**src/rtl/fifo_flags.sv**
```systemverilog
// Synchronous FIFO with occupancy count, almost-full/empty thresholds,
// sticky error flags, synchronous flush and optional FWFT read mode.
module fifo_flags #(
    parameter int WORD_BITS     = 8,
    parameter int ADDR_BITS     = 4,
    parameter int FWFT          = 0,
    parameter int AFULL_THRESH  = 2**ADDR_BITS-2,
    parameter int AEMPTY_THRESH = 2
) (
    input  logic                 clk_i,
    input  logic                 reset_i,
    input  logic                 clear_i,
    input  logic                 write_i,
    input  logic [WORD_BITS-1:0] wdata_i,
    input  logic                 read_i,
    output logic [WORD_BITS-1:0] rdata_o,
    output logic                 empty_o,
    output logic                 full_o,
    output logic                 almost_empty_o,
    output logic                 almost_full_o,
    output logic [ADDR_BITS:0]   count_o,
    output logic                 overflow_o,
    output logic                 underflow_o
);

    localparam int DEPTH = 2**ADDR_BITS;
    localparam logic [ADDR_BITS:0] DEPTH_C = (ADDR_BITS+1)'(DEPTH);
    localparam logic [ADDR_BITS:0] AF_C    = (ADDR_BITS+1)'(AFULL_THRESH);
    localparam logic [ADDR_BITS:0] AE_C    = (ADDR_BITS+1)'(AEMPTY_THRESH);

    if (AFULL_THRESH < 0 || AFULL_THRESH > DEPTH) begin : g_bad_afull
        $error("fifo_flags: AFULL_THRESH outside 0..depth");
    end
    if (AEMPTY_THRESH < 0 || AEMPTY_THRESH > DEPTH) begin : g_bad_aempty
        $error("fifo_flags: AEMPTY_THRESH outside 0..depth");
    end

    logic [WORD_BITS-1:0] mem [DEPTH];
    logic [ADDR_BITS-1:0] wptr;
    logic [ADDR_BITS-1:0] rptr;
    logic [ADDR_BITS:0]   count;
    logic                 ovf;
    logic                 udf;
    logic                 rd_ok;
    logic                 wr_ok;

    assign empty_o        = (count == '0);
    assign full_o         = (count == DEPTH_C);
    assign almost_empty_o = (count <= AE_C);
    assign almost_full_o  = (count >= AF_C);
    assign count_o        = count;
    assign overflow_o     = ovf;
    assign underflow_o    = udf;

    // A pop in the same cycle frees the slot a write at full needs
    assign rd_ok = read_i && !empty_o;
    assign wr_ok = write_i && (!full_o || rd_ok);

    always_ff @(posedge clk_i) begin
        if (wr_ok && !clear_i) begin
            mem[wptr] <= wdata_i;
        end
    end

    always_ff @(posedge clk_i or posedge reset_i) begin
        if (reset_i) begin
            wptr  <= '0;
            rptr  <= '0;
            count <= '0;
            ovf   <= 1'b0;
            udf   <= 1'b0;
        end else if (clear_i) begin
            wptr  <= '0;
            rptr  <= '0;
            count <= '0;
            ovf   <= 1'b0;
            udf   <= 1'b0;
        end else begin
            if (wr_ok) begin
                wptr <= wptr + 1'b1;
            end
            if (rd_ok) begin
                rptr <= rptr + 1'b1;
            end
            unique case ({wr_ok, rd_ok})
                2'b10:   count <= count + 1'b1;
                2'b01:   count <= count - 1'b1;
                default: count <= count;
            endcase
            if (write_i && !wr_ok) begin
                ovf <= 1'b1;
            end
            if (read_i && !rd_ok) begin
                udf <= 1'b1;
            end
        end
    end

    if (FWFT != 0) begin : g_fwft
        assign rdata_o = mem[rptr];
    end else begin : g_reg
        logic [WORD_BITS-1:0] rdata_q;
        always_ff @(posedge clk_i or posedge reset_i) begin
            if (reset_i) begin
                rdata_q <= '0;
            end else if (!clear_i && rd_ok) begin
                rdata_q <= mem[rptr];
            end
        end
        assign rdata_o = rdata_q;
    end

endmodule

```
**config.mk**
```make
export PLATFORM = asap7
export DESIGN_NAME = fifo_flags
export DESIGN_NICKNAME = d
export VERILOG_FILES = /design/src/rtl/fifo_flags.sv
export SDC_FILE = /design/constraint.sdc
export NUM_CORES = 1
export LEC_CHECK = 0
export BUFFER_PORTS_ARGS = -buffer_cell BUFx2_ASAP7_75t_R
export CAP_MARGIN = 20
export CORE_MARGIN = 0.75
export CORE_UTILIZATION = 48
export CORNER = BC
export CTS_CLUSTER_SIZE = 8
export DETAILED_ROUTE_END_ITERATION = 12
export GPL_ROUTABILITY_DRIVEN = 0
export PLACE_DENSITY = 0.76
export SLEW_MARGIN = 20
export SYNTH_ARGS = -nofsm -noshare
export SYNTH_HDL_FRONTEND = slang
export SYNTH_SLANG_ARGS = --single-unit
```
**constraint.sdc**
```tcl
# times in ps, capacitances in fF
create_clock -name clk_i -period 660 [get_ports clk_i]
set_clock_uncertainty 15 [all_clocks]
set_input_delay 0 -clock clk_i [delete_from_list [all_inputs] [get_ports clk_i]]
set_output_delay 0 -clock clk_i [all_outputs]
set_load 2 [all_outputs]
```
==> results of run 1 <==
-- how the worst max path moves through the flow --
| stage | to | slack (ps) | cells after the start | startpoint |
|---|---|---|---|---|
| 3_3_place_gp | rdata_o[5] | 298 | 7 | rptr[0] |
| 4_1_cts | rdata_o[5] | 288 | 7 | rptr[0] |
| 2_1_floorplan | count_o[3] | 374 | 11 | count_o[3] |
| 3_5_place_dp | rdata_o[5] | 295 | 7 | rptr[0] |
| 6_report | rdata_o[1] | 276 | 7 | rptr[0] |
| 5_1_grt | rdata_o[6] | 271 | 7 | rptr[0] |
-- metrics by stage --
step	hold slack [ps]	std cells	utilization (%)	instance area, sq um
floorplan	-11.4	799	-	107
global placement	5.88	875	48.7	105
detailed placement	5.93	875	48.7	105
CTS	0.673	973	53.8	116
global route	2.14	973	53.8	116
finish	2.63	973	53.8	116
-- per-layer routing --
metal / wire length (microns) / GRT usage (%) / vias up
M7: 0 / 0 / -
M6: 0 / 0 / 0
M5: 42 / 2.11 / 0
M4: 218 / 2.22 / 50
M3: 1080 / 20.7 / 472
M2: 831 / 24.6 / 4040
M1: - / - / 2751
-- timing repair --
item / 4_1_cts / 5_1_grt
setup buffers: 0 / 0
gates resized for setup: 0 / 0
hold buffers: 66 / 0
endpoints found under the hold margin: 174 / 0
-- area by class of cell --
| cell class | count | area (sq um) | share of cell area (%) |
|---|---|---|---|
| inverters | 32 | 1.41 | 1.22 |
| clock buffers | 18 | 3.44 | 2.96 |
| repair buffers | 99 | 7.25 | 6.24 |
| clock inverters | 14 | 2.68 | 2.31 |
| flip-flops and latches | 151 | 46.0 | 39.7 |
| tie cells | 23 | 1.01 | 0.867 |
| well taps | 108 | 3.15 | 2.71 |
| multi-input cells | 528 | 51.1 | 44.0 |
-- cells in the mapped netlist --
library cell	number	area share [%]
AO21x1	176	15
NOR2x1	138	11
DFFHQNx1	128	35
AND2x2	64	5.3
BUFx2	31	2.1
INVx1	31	1.3
AO21x2	23	2.2
DFFASRHQNx1	23	8.2
BUFx6f	21	2.9
AO221x1	16	2.2
AND3x1	13	1.1
OAI21x1	10	1.1
OR2x2	10	0.83
OA211x2	9	0.99
AND2x4	8	1.1
AO22x1	8	0.99
OA33x2	8	1.1
AND4x1	6	0.58
OA21x2	6	0.58
BUFx3	5	0.41
NAND2x1	5	0.41
XNOR2x2	5	0.76
BUFx12f	4	0.99
AND4x2	3	0.33
AOI211x1	3	0.50
BUFx4f	3	0.33
OR3x1	3	0.25
FAx1	2	0.39
OR3x2	2	0.19
OR4x1	2	0.19
AND5x1	1	0.11
AND5x2	1	0.28
AOI21x1	1	0.11
BUFx5	1	0.11
INVx2	1	0.055
NAND2x2	1	0.14
NAND3x1	1	0.15
NOR2x2	1	0.14
NOR3x1	1	0.15
TIEHIx1	1	0.041
XOR2x2	1	0.15
-- logic make-up (layout without fill, tap and decap cells) --
kind of cell,after synthesis,count (layout),synth area share (%)
flip-flops,151,151,43.5
other,1,23,0.0413
AND/OR/NAND/NOR,260,260,22.6
adder cells (fa/ha/maj),2,2,0.386
buffers and inverters,97,163,8.21
XOR/XNOR,6,6,0.909
AO/OA/AOI/OAI,260,260,24.3
-- registers in the layout, indices dropped and copies added, names as in the netlist --
| name | count |
|---|---|
| mem | 128 |
| underflow_o | 1 |
| rdata_o | 8 |
| count_o | 5 |
| wptr | 4 |
| rptr | 4 |
| overflow_o | 1 |
-- where the power goes --
part / internal, mW / switching [mW]
combinational: 0.204 / 0.188
sequential: 0.440 / 0.0578
clock: 0.165 / 0.166
total: 0.809 / 0.412
-- worst max-delay path, cell delays in order (launching register included) --
cell and delay (ps):
DFFASRHQNx1 39, BUFx3 48, INVx1 98, BUFx3 53
AO21x1 26, AO221x1 23, OA33x2 30, OAI21x1 6
==> flow_metrics.env, run 1 <==
export IMPL_routed_wl_mm=2.17
export IMPL_wl_per_cell_microns=2.23
export IMPL_ant_nets=0
export IMPL_drc=0
export IMPL_netlist_area_sq_um=106
export IMPL_r2r_end="rdata_o[1]"
export IMPL_outcome="finished clean"
export IMPL_synth_cells=777
export IMPL_yosys_warnings=1
export IMPL_reg2reg_depth=7
export IMPL_final_common_cell="AO21x1"
export IMPL_drv_cap=0
export IMPL_num_antenna_cells=0
export IMPL_htreeDepth=4
export IMPL_p_total_mw=1.22
export IMPL_synth_seq_cells=151
export IMPL_grt_use_total_pct=10.2
export IMPL_grt_ovfl_total=0
export IMPL_grt_max_degree=69
export IMPL_hold_viol_final=0
export IMPL_tightest_slew_ps=184
export IMPL_hold_path_class="primary input to flop"
export IMPL_hold_end="mem[15][6]"
export IMPL_first_global_vias=6515
export IMPL_powerDensity_nw_per_um2=10500
export IMPL_cp_start_kind="flop"
export IMPL_ios=32
export IMPL_initial_core_util_pct=49.1
export IMPL_synth_area_per_cell_sq_um=0.136
export IMPL_coreArea_sq_um=216
export IMPL_mostFrequentLayoutCells="AO21x1 (176), NOR2x1 (138), DFFHQNx1 (128)"
export IMPL_hp_start="wdata_i[6]"
export IMPL_period_needed_ps=384
export IMPL_reg2reg_slack_ps=276
export IMPL_synth_cell_type_count=41
export IMPL_crit_path_max_fanout=68
export IMPL_clockBufferDepth=2
export IMPL_vdd_drop_max_v=0.00291
export IMPL_dp_hpwl_mm=1.40
export IMPL_setup_viol=0
export IMPL_yosysSeqAreaShare_pct=43.5
export IMPL_fmax_mhz=2610
export IMPL_tns_ps=0
export IMPL_power_leakage_nw=70.5
export IMPL_portBuffers=31
export IMPL_cts_sinks=151
export IMPL_cts_inserted_buffers=17
export IMPL_syn2layout_area_growth_pct=9.64
export IMPL_dieHeight_microns=16.4
export IMPL_drt_first_pass_iters=4
export IMPL_drive_gt1_share_pct=31.7
export IMPL_die_area_sq_um=267
export IMPL_worstPathRequired_ps=691
export IMPL_tritoncts="built"
export IMPL_grt_pass1_wl_mm=3.42
export IMPL_maxSlewHeadroom_pct=42.4
export IMPL_insertion_delay_ps=66
export IMPL_crit_arrival_ps=415
export IMPL_rows=54
export IMPL_path_clk_slew_ps=15
export IMPL_viasPerCell=7.52
export IMPL_drt_initial_drc_count=172
export IMPL_die_w_microns=16.4
export IMPL_route_vias_total=7313
export IMPL_worstReg2RegStart="rptr[0]"
export IMPL_nets=867
export IMPL_crit_type="flop to flop"
export IMPL_period_share_pct=58.1
export IMPL_cts_root_buf="BUFx4"
export IMPL_cp_end_kind="flop"
export IMPL_holdPathStages=6
export IMPL_rsz0062_at_grt="no"
export IMPL_setup_slack_ps=276
export IMPL_fillers=1050
export IMPL_dp_slack_ps=295
export IMPL_slew_viol_final=0
Power figures use the tool's default switching activity.
==> run 2: changes to the inputs <==
- ABC_AREA: default -> 1
- PLACE_DENSITY: 0.76 -> 0.78
- clock period: 660 -> 335 ps (I/O delays scaled with it)
==> flow_metrics.env, run 2 <==
export IMPL_outcome="finished clean"
export IMPL_holdPathStages=4
export IMPL_final_core_util_pct=54.2
export IMPL_tritoncts="built"
export IMPL_crit_type="flop to flop"
export IMPL_powerDensity_nw_per_um2=19100
export IMPL_cts_setup_buffers=0
export IMPL_yosysSeqAreaShare_pct=38.9
export IMPL_critical_path_max_stage_delay_ps=64
export IMPL_cp_cell_sequence="NAND3x1 -> OAI21x1 -> INVx1 -> NAND2x1 -> INVx1 -> FAx1 -> INVx1 -> FAx1 -> XNOR2x2 -> XNOR2x2 -> OAI21x1"
export IMPL_num_antenna_cells=0
export IMPL_hold_end="mem[12][6]"
export IMPL_drive_gt1_share_pct=15.2
export IMPL_r2r_end="count_o[3]"
export IMPL_period_share_pct=89.3
export IMPL_setup_slack_ps=35.8
export IMPL_tightest_slew_ps=175
export IMPL_cts_inserted_buffers=17
export IMPL_netlist_area_sq_um=118
export IMPL_setup_viol=0
export IMPL_die_w_microns=17.2
export IMPL_path_common_cell="INVx1"
export IMPL_multiInputGateArea_sq_um=60.2
export IMPL_largest_register_ffs=128
export IMPL_period_needed_ps=299
export IMPL_synth_top_area_share_pct=31.5
export IMPL_syn2layout_area_growth_pct=10.4
export IMPL_dp_slack_ps=36.8
export IMPL_reg2reg_depth=11
export IMPL_hold_path_class="primary input to flop"
export IMPL_cp_start_kind="flop"
export IMPL_final_common_cell="OAI21x1"
export IMPL_yosys_warnings=1
export IMPL_fillers=1179
export IMPL_cp_end_kind="flop"
export IMPL_cts_resized=0
export IMPL_wl_per_cell_microns=2.05
export IMPL_ctsHoldBuffers=33
export IMPL_maxSlewHeadroom_pct=45.2
export IMPL_coreArea_sq_um=241
export IMPL_portBuffers=31
export IMPL_htreeDepth=4
export IMPL_rows=57
export IMPL_drt_first_pass_iters=3
export IMPL_cts_root_buf="BUFx4"
export IMPL_synth_area_per_cell_sq_um=0.126
export IMPL_worstPathRequired_ps=370
export IMPL_viasPerCell=7.19
export IMPL_slew_viol_final=0
export IMPL_vdd_drop_max_v=0.00837
export IMPL_dp_hpwl_mm=1.60
export IMPL_grt_ovfl_total=0
export IMPL_synth_area_leaders="DFFHQNx1 (32%), OAI21x1 (25%), DFFASRHQNx1 (7.4%), AO21x1 (6.5%), INVx1 (6.2%)"
export IMPL_synth_cell_type_count=29
export IMPL_regArea_sq_um=46.0
export IMPL_hold_viol_final=0
export IMPL_ant_nets=0
export IMPL_reg2reg_slack_ps=36
export IMPL_synth_cells=938
export IMPL_grt_pass1_wl_mm=3.76
export IMPL_async_reset_ff_share_pct=15.2
export IMPL_slowest_stage="DFFASRHQNx1"
export IMPL_regMostFlops="mem"
export IMPL_rsz0062_at_grt="no"
export IMPL_crit_path_max_fanout=6
export IMPL_cp_top_family="flip-flops"
export IMPL_ios=32
export IMPL_initial_core_util_pct=49.1
export IMPL_mostFrequentLayoutCells="OAI21x1 (250), INVx1 (168), DFFHQNx1 (128)"
export IMPL_die_area_sq_um=296
export IMPL_nets=1026
export IMPL_grt_max_degree=50
export IMPL_power_leakage_nw=77.0
export IMPL_drv_cap=0
export IMPL_hp_start="wdata_i[6]"
export IMPL_insertion_delay_ps=63
export IMPL_dieHeight_microns=17.2
export IMPL_cp_num_buf_inv=3
export IMPL_first_global_vias=7285
export IMPL_synth_top_area_cell="DFFHQNx1"
export IMPL_drt_initial_drc_count=134
export IMPL_routed_wl_mm=2.33
export IMPL_synth_seq_cells=151
export IMPL_clockBufferDepth=2
export IMPL_fin_worst_hold_slack_ps=1.67
export IMPL_worstReg2RegStart="count_o[3]"
export IMPL_synth_commonest_cells="OAI21x1 (250), INVx1 (167), DFFHQNx1 (128), AO21x1 (88), NAND2x1 (79)"
export IMPL_synthFlopType="DFFHQNx1"
export IMPL_cts_sinks=151
export IMPL_drc=0
export IMPL_grt_use_total_pct=9.92
export IMPL_path_clk_slew_ps=12
export IMPL_synth_most_common_cell="OAI21x1"
export IMPL_route_vias_total=8177
export IMPL_fmax_mhz=3340
export IMPL_tns_ps=0
export IMPL_crit_arrival_ps=335
==> run 2: changes by cell type in the layout (fill, tap and decap cells not counted), sizes merged, moves of 11 or more <==
| cell | delta |
|---|---|
| AND2 | -60 |
| AO21 | -111 |
| AO221 | -16 |
| AOI21 | +56 |
| INV | +134 |
| NAND2 | +78 |
| NAND3 | +11 |
| NOR2 | -117 |
| OAI21 | +240 |
==> run 2: layer usage <==
metal  share of wire [%]  global-route usage, %  wire length (microns)  vias up
M7                     0                      0                      0        -
M6                     0                      0                      0        0
M5                   1.1                   1.88                     26        0
M4                   8.9                   1.99                    208       32
M3                    50                   19.7                   1170      432
M2                    40                   24.7                    929     4554
M1                     -                      -                      -     3159
==> run 2: area by class of cell <==
class,instances,share of cell area (%)
flip-flops and latches,151,35.2
inverters,170,5.73
tie cells,23,0.770
clock buffers,27,3.95
repair buffers,89,5.42
clock inverters,5,0.257
multi-input cells,559,46.1
well taps,114,2.54
==> run 2: worst max path at each step <==
stage,start,endpoint,slack (ps),cells past startpoint
finish,count_o[3],count_o[3],36,11
global route,count_o[3],count_o[3],25,11
CTS,count_o[3],count_o[3],35,11
detailed placement,count_o[3],count_o[3],37,11
global placement,count_o[3],count_o[3],39,11
floorplan,count_o[2],count_o[3],5,11
==> run 2: stage by stage <==
stage                     cells  power [mW]  cell area, sq um
after global routing       1138        2.58               131
final                      1138        2.50               131
after floorplan             960        1.68               119
after global placement     1073        1.81               123
after CTS                  1138        2.50               131
after detailed placement   1073        1.81               123
==> run 2: worst min-delay path, delay by kind of cell <==
| kind | cells | cell delay (ps) |
|---|---|---|
| buf+inv | 3 | 78 |
| compound gates | 1 | 11 |
==> run 2: cell families (layout without fill, tap and decap cells) <==
logic type | count (synthesis) | count (layout) | share of synthesized area [%]
AND/OR/NAND/NOR | 143 | 143 | 11.7
other | 1 | 23 | 0.0369
flip-flops | 151 | 151 | 38.9
adder cells (fa/ha/maj) | 2 | 2 | 0.345
XOR/XNOR | 4 | 4 | 0.542
AO/OA/AOI/OAI | 410 | 410 | 38.3
buffers and inverters | 227 | 291 | 10.2
==> run 2: where the power goes <==
part           internal [mW]  switching, mW  total (mW)
sequential             0.835         0.0628       0.897
clock                  0.427          0.267       0.694
combinational          0.359          0.551       0.910
total                   1.62          0.881        2.50
==> run 3: changes to the inputs <==
==> constraint.sdc (replaced) <==
# times in ps, capacitances in fF
create_clock -name clk_i -period 335 [get_ports clk_i]
set_clock_uncertainty 15 [all_clocks]
set_input_delay 33.5 -clock clk_i [delete_from_list [all_inputs] [get_ports clk_i]]
set_output_delay 33.5 -clock clk_i [all_outputs]
set_load 2 [all_outputs]
==> flow_metrics.env, run 3 (synthesized netlist as in run 2, its figures left out) <==
export IMPL_outcome="finished clean"
export IMPL_route_vias_total=8080
export IMPL_place_inst=1073
export IMPL_regMostFlops="mem"
export IMPL_portBuffers=31
export IMPL_die_area_sq_um=296
export IMPL_hold_path_class="primary input to async pin"
export IMPL_insertion_delay_ps=66
export IMPL_num_antenna_cells=0
export IMPL_tritoncts="built"
export IMPL_final_common_cell="OAI21x1"
export IMPL_rows=57
export IMPL_drt_initial_drc_count=125
export IMPL_routed_wl_mm=2.30
export IMPL_cts_setup_buffers=0
export IMPL_period_share_pct=90.4
export IMPL_die_w_microns=17.2
export IMPL_grt_max_degree=50
export IMPL_mostFrequentLayoutCells="OAI21x1 (250), INVx1 (166), DFFHQNx1 (128)"
export IMPL_nets=1000
export IMPL_coreArea_sq_um=241
export IMPL_post_layout_nonfiller_instances=1110
export IMPL_clockBufferDepth=2
export IMPL_hold_viol_final=0
export IMPL_syn2layout_area_growth_pct=8.40
export IMPL_vdd_drop_max_v=0.00859
export IMPL_slew_viol_final=0
export IMPL_drt_first_pass_iters=3
export IMPL_cts_inserted_buffers=17
export IMPL_grt_ovfl_total=0
export IMPL_wl_per_cell_microns=2.07
export IMPL_cp_start_kind="flop"
export IMPL_htreeDepth=4
export IMPL_intPower_mw=1.58
export IMPL_drive_gt1_share_pct=13.1
export IMPL_initial_core_util_pct=49.1
export IMPL_pwr_share_seq_pct=36.7
export IMPL_path_clk_slew_ps=12
export IMPL_drv_cap=0
export IMPL_cts_sinks=151
export IMPL_power_leakage_nw=75.4
export IMPL_worstPathRequired_ps=370
export IMPL_period_needed_ps=303
export IMPL_drc=0
export IMPL_reg2reg_depth=11
export IMPL_dp_hpwl_mm=1.58
export IMPL_crit_arrival_ps=338
export IMPL_tightest_slew_ps=177
export IMPL_cp_end_kind="flop"
export IMPL_ant_nets=0
export IMPL_largest_register_ffs=128
export IMPL_first_global_vias=7117
export IMPL_dieHeight_microns=17.2
export IMPL_setup_viol=0
export IMPL_ios=32
export IMPL_powerDensity_nw_per_um2=19100
export IMPL_maxSlewHeadroom_pct=44.8
export IMPL_grt_use_total_pct=9.63
export IMPL_switching_power_mw=0.864
export IMPL_crit_path_max_fanout=6
export IMPL_p_total_mw=2.45
export IMPL_clock_power_share_pct=26.7
export IMPL_tns_ps=0
export IMPL_crit_type="flop to flop"
export IMPL_cts_root_buf="BUFx4"
export IMPL_swShare_pct=35.3
export IMPL_viasPerCell=7.28
export IMPL_grt_pass1_wl_mm=3.63
export IMPL_fmax_mhz=3300
export IMPL_comb_power_share_pct=36.6
export IMPL_fillers=1218
export IMPL_rsz0062_at_grt="no"
-- run 3: final cells by class --
cell class | instances | area (sq um) | share of cell area, %
multi-input combinational | 559 | 60.2 | 46.9
sequential | 151 | 46.0 | 35.9
inverter | 170 | 7.49 | 5.84
timing repair buffer | 63 | 5.19 | 4.04
clock buffer | 28 | 4.90 | 3.82
tap | 114 | 3.32 | 2.59
tie | 23 | 1.01 | 0.784
clock inverter | 2 | 0.146 | 0.114
-- run 3: what timing repair did --
action | 4_1_cts | 5_1_grt
resized for setup | 0 | 0
hold buffers | 6 | 1
setup endpoints to repair | 0 | 0
endpoints found under the hold margin | 34 | 1
-- run 3: worst max-delay path: stages, from the launching register on --
cell and delay [ps]:
DFFASRHQNx1 63, NAND3x1 35, OAI21x1 12, INVx1 12, NAND2x1 9, INVx1 20
FAx1 25, INVx1 20, FAx1 18, XNOR2x2 25, XNOR2x2 25, OAI21x1 9
-- run 3: stage by stage --
step / cell area [sq um] / util (%) / setup WS (ps) / hold slack, ps
6_report: 128 / 53.3 / 32.3 / 2.93
5_1_grt: 128 / 53.3 / 21.0 / 2.81
4_1_cts: 128 / 53.2 / 31.4 / 0.0382
3_5_place_dp: 123 / 50.9 / 32.7 / 26.3
3_3_place_gp: 123 / 50.9 / 37.8 / 25.7
2_1_floorplan: 119 / - / 5.07 / 24.7
-- run 3: layer usage --
| layer | routed length [microns] | global-route usage, % |
|---|---|---|
| M3 | 1120 | 18.8 |
| M7 | 0 | 0 |
| M2 | 920 | 24.2 |
| M5 | 32 | 1.98 |
| M4 | 218 | 2.07 |
| M6 | 0 | 0 |
-- run 3: final timing paths --
kind	start	end	slack (ps)
hold reg to reg	mem[15][2]	mem[15][2]	27
setup reg to reg	count_o[3]	count_o[3]	32
max in group asynchronous	reset_i	wptr[1]	277
min in group clk_i	write_i	overflow_o	5
setup / recovery	count_o[3]	count_o[3]	32
hold / removal	reset_i	underflow_o	3
-- run 3: power groups by stage --
stage | combinational (mW) | clock, mW | sequential (mW)
floorplan | 0.781 | 0 | 0.899
global placement | 0.888 | 0 | 0.916
detailed placement | 0.893 | 0 | 0.918
CTS | 0.897 | 0.656 | 0.898
global route | 0.938 | 0.679 | 0.903
finish | 0.896 | 0.655 | 0.897
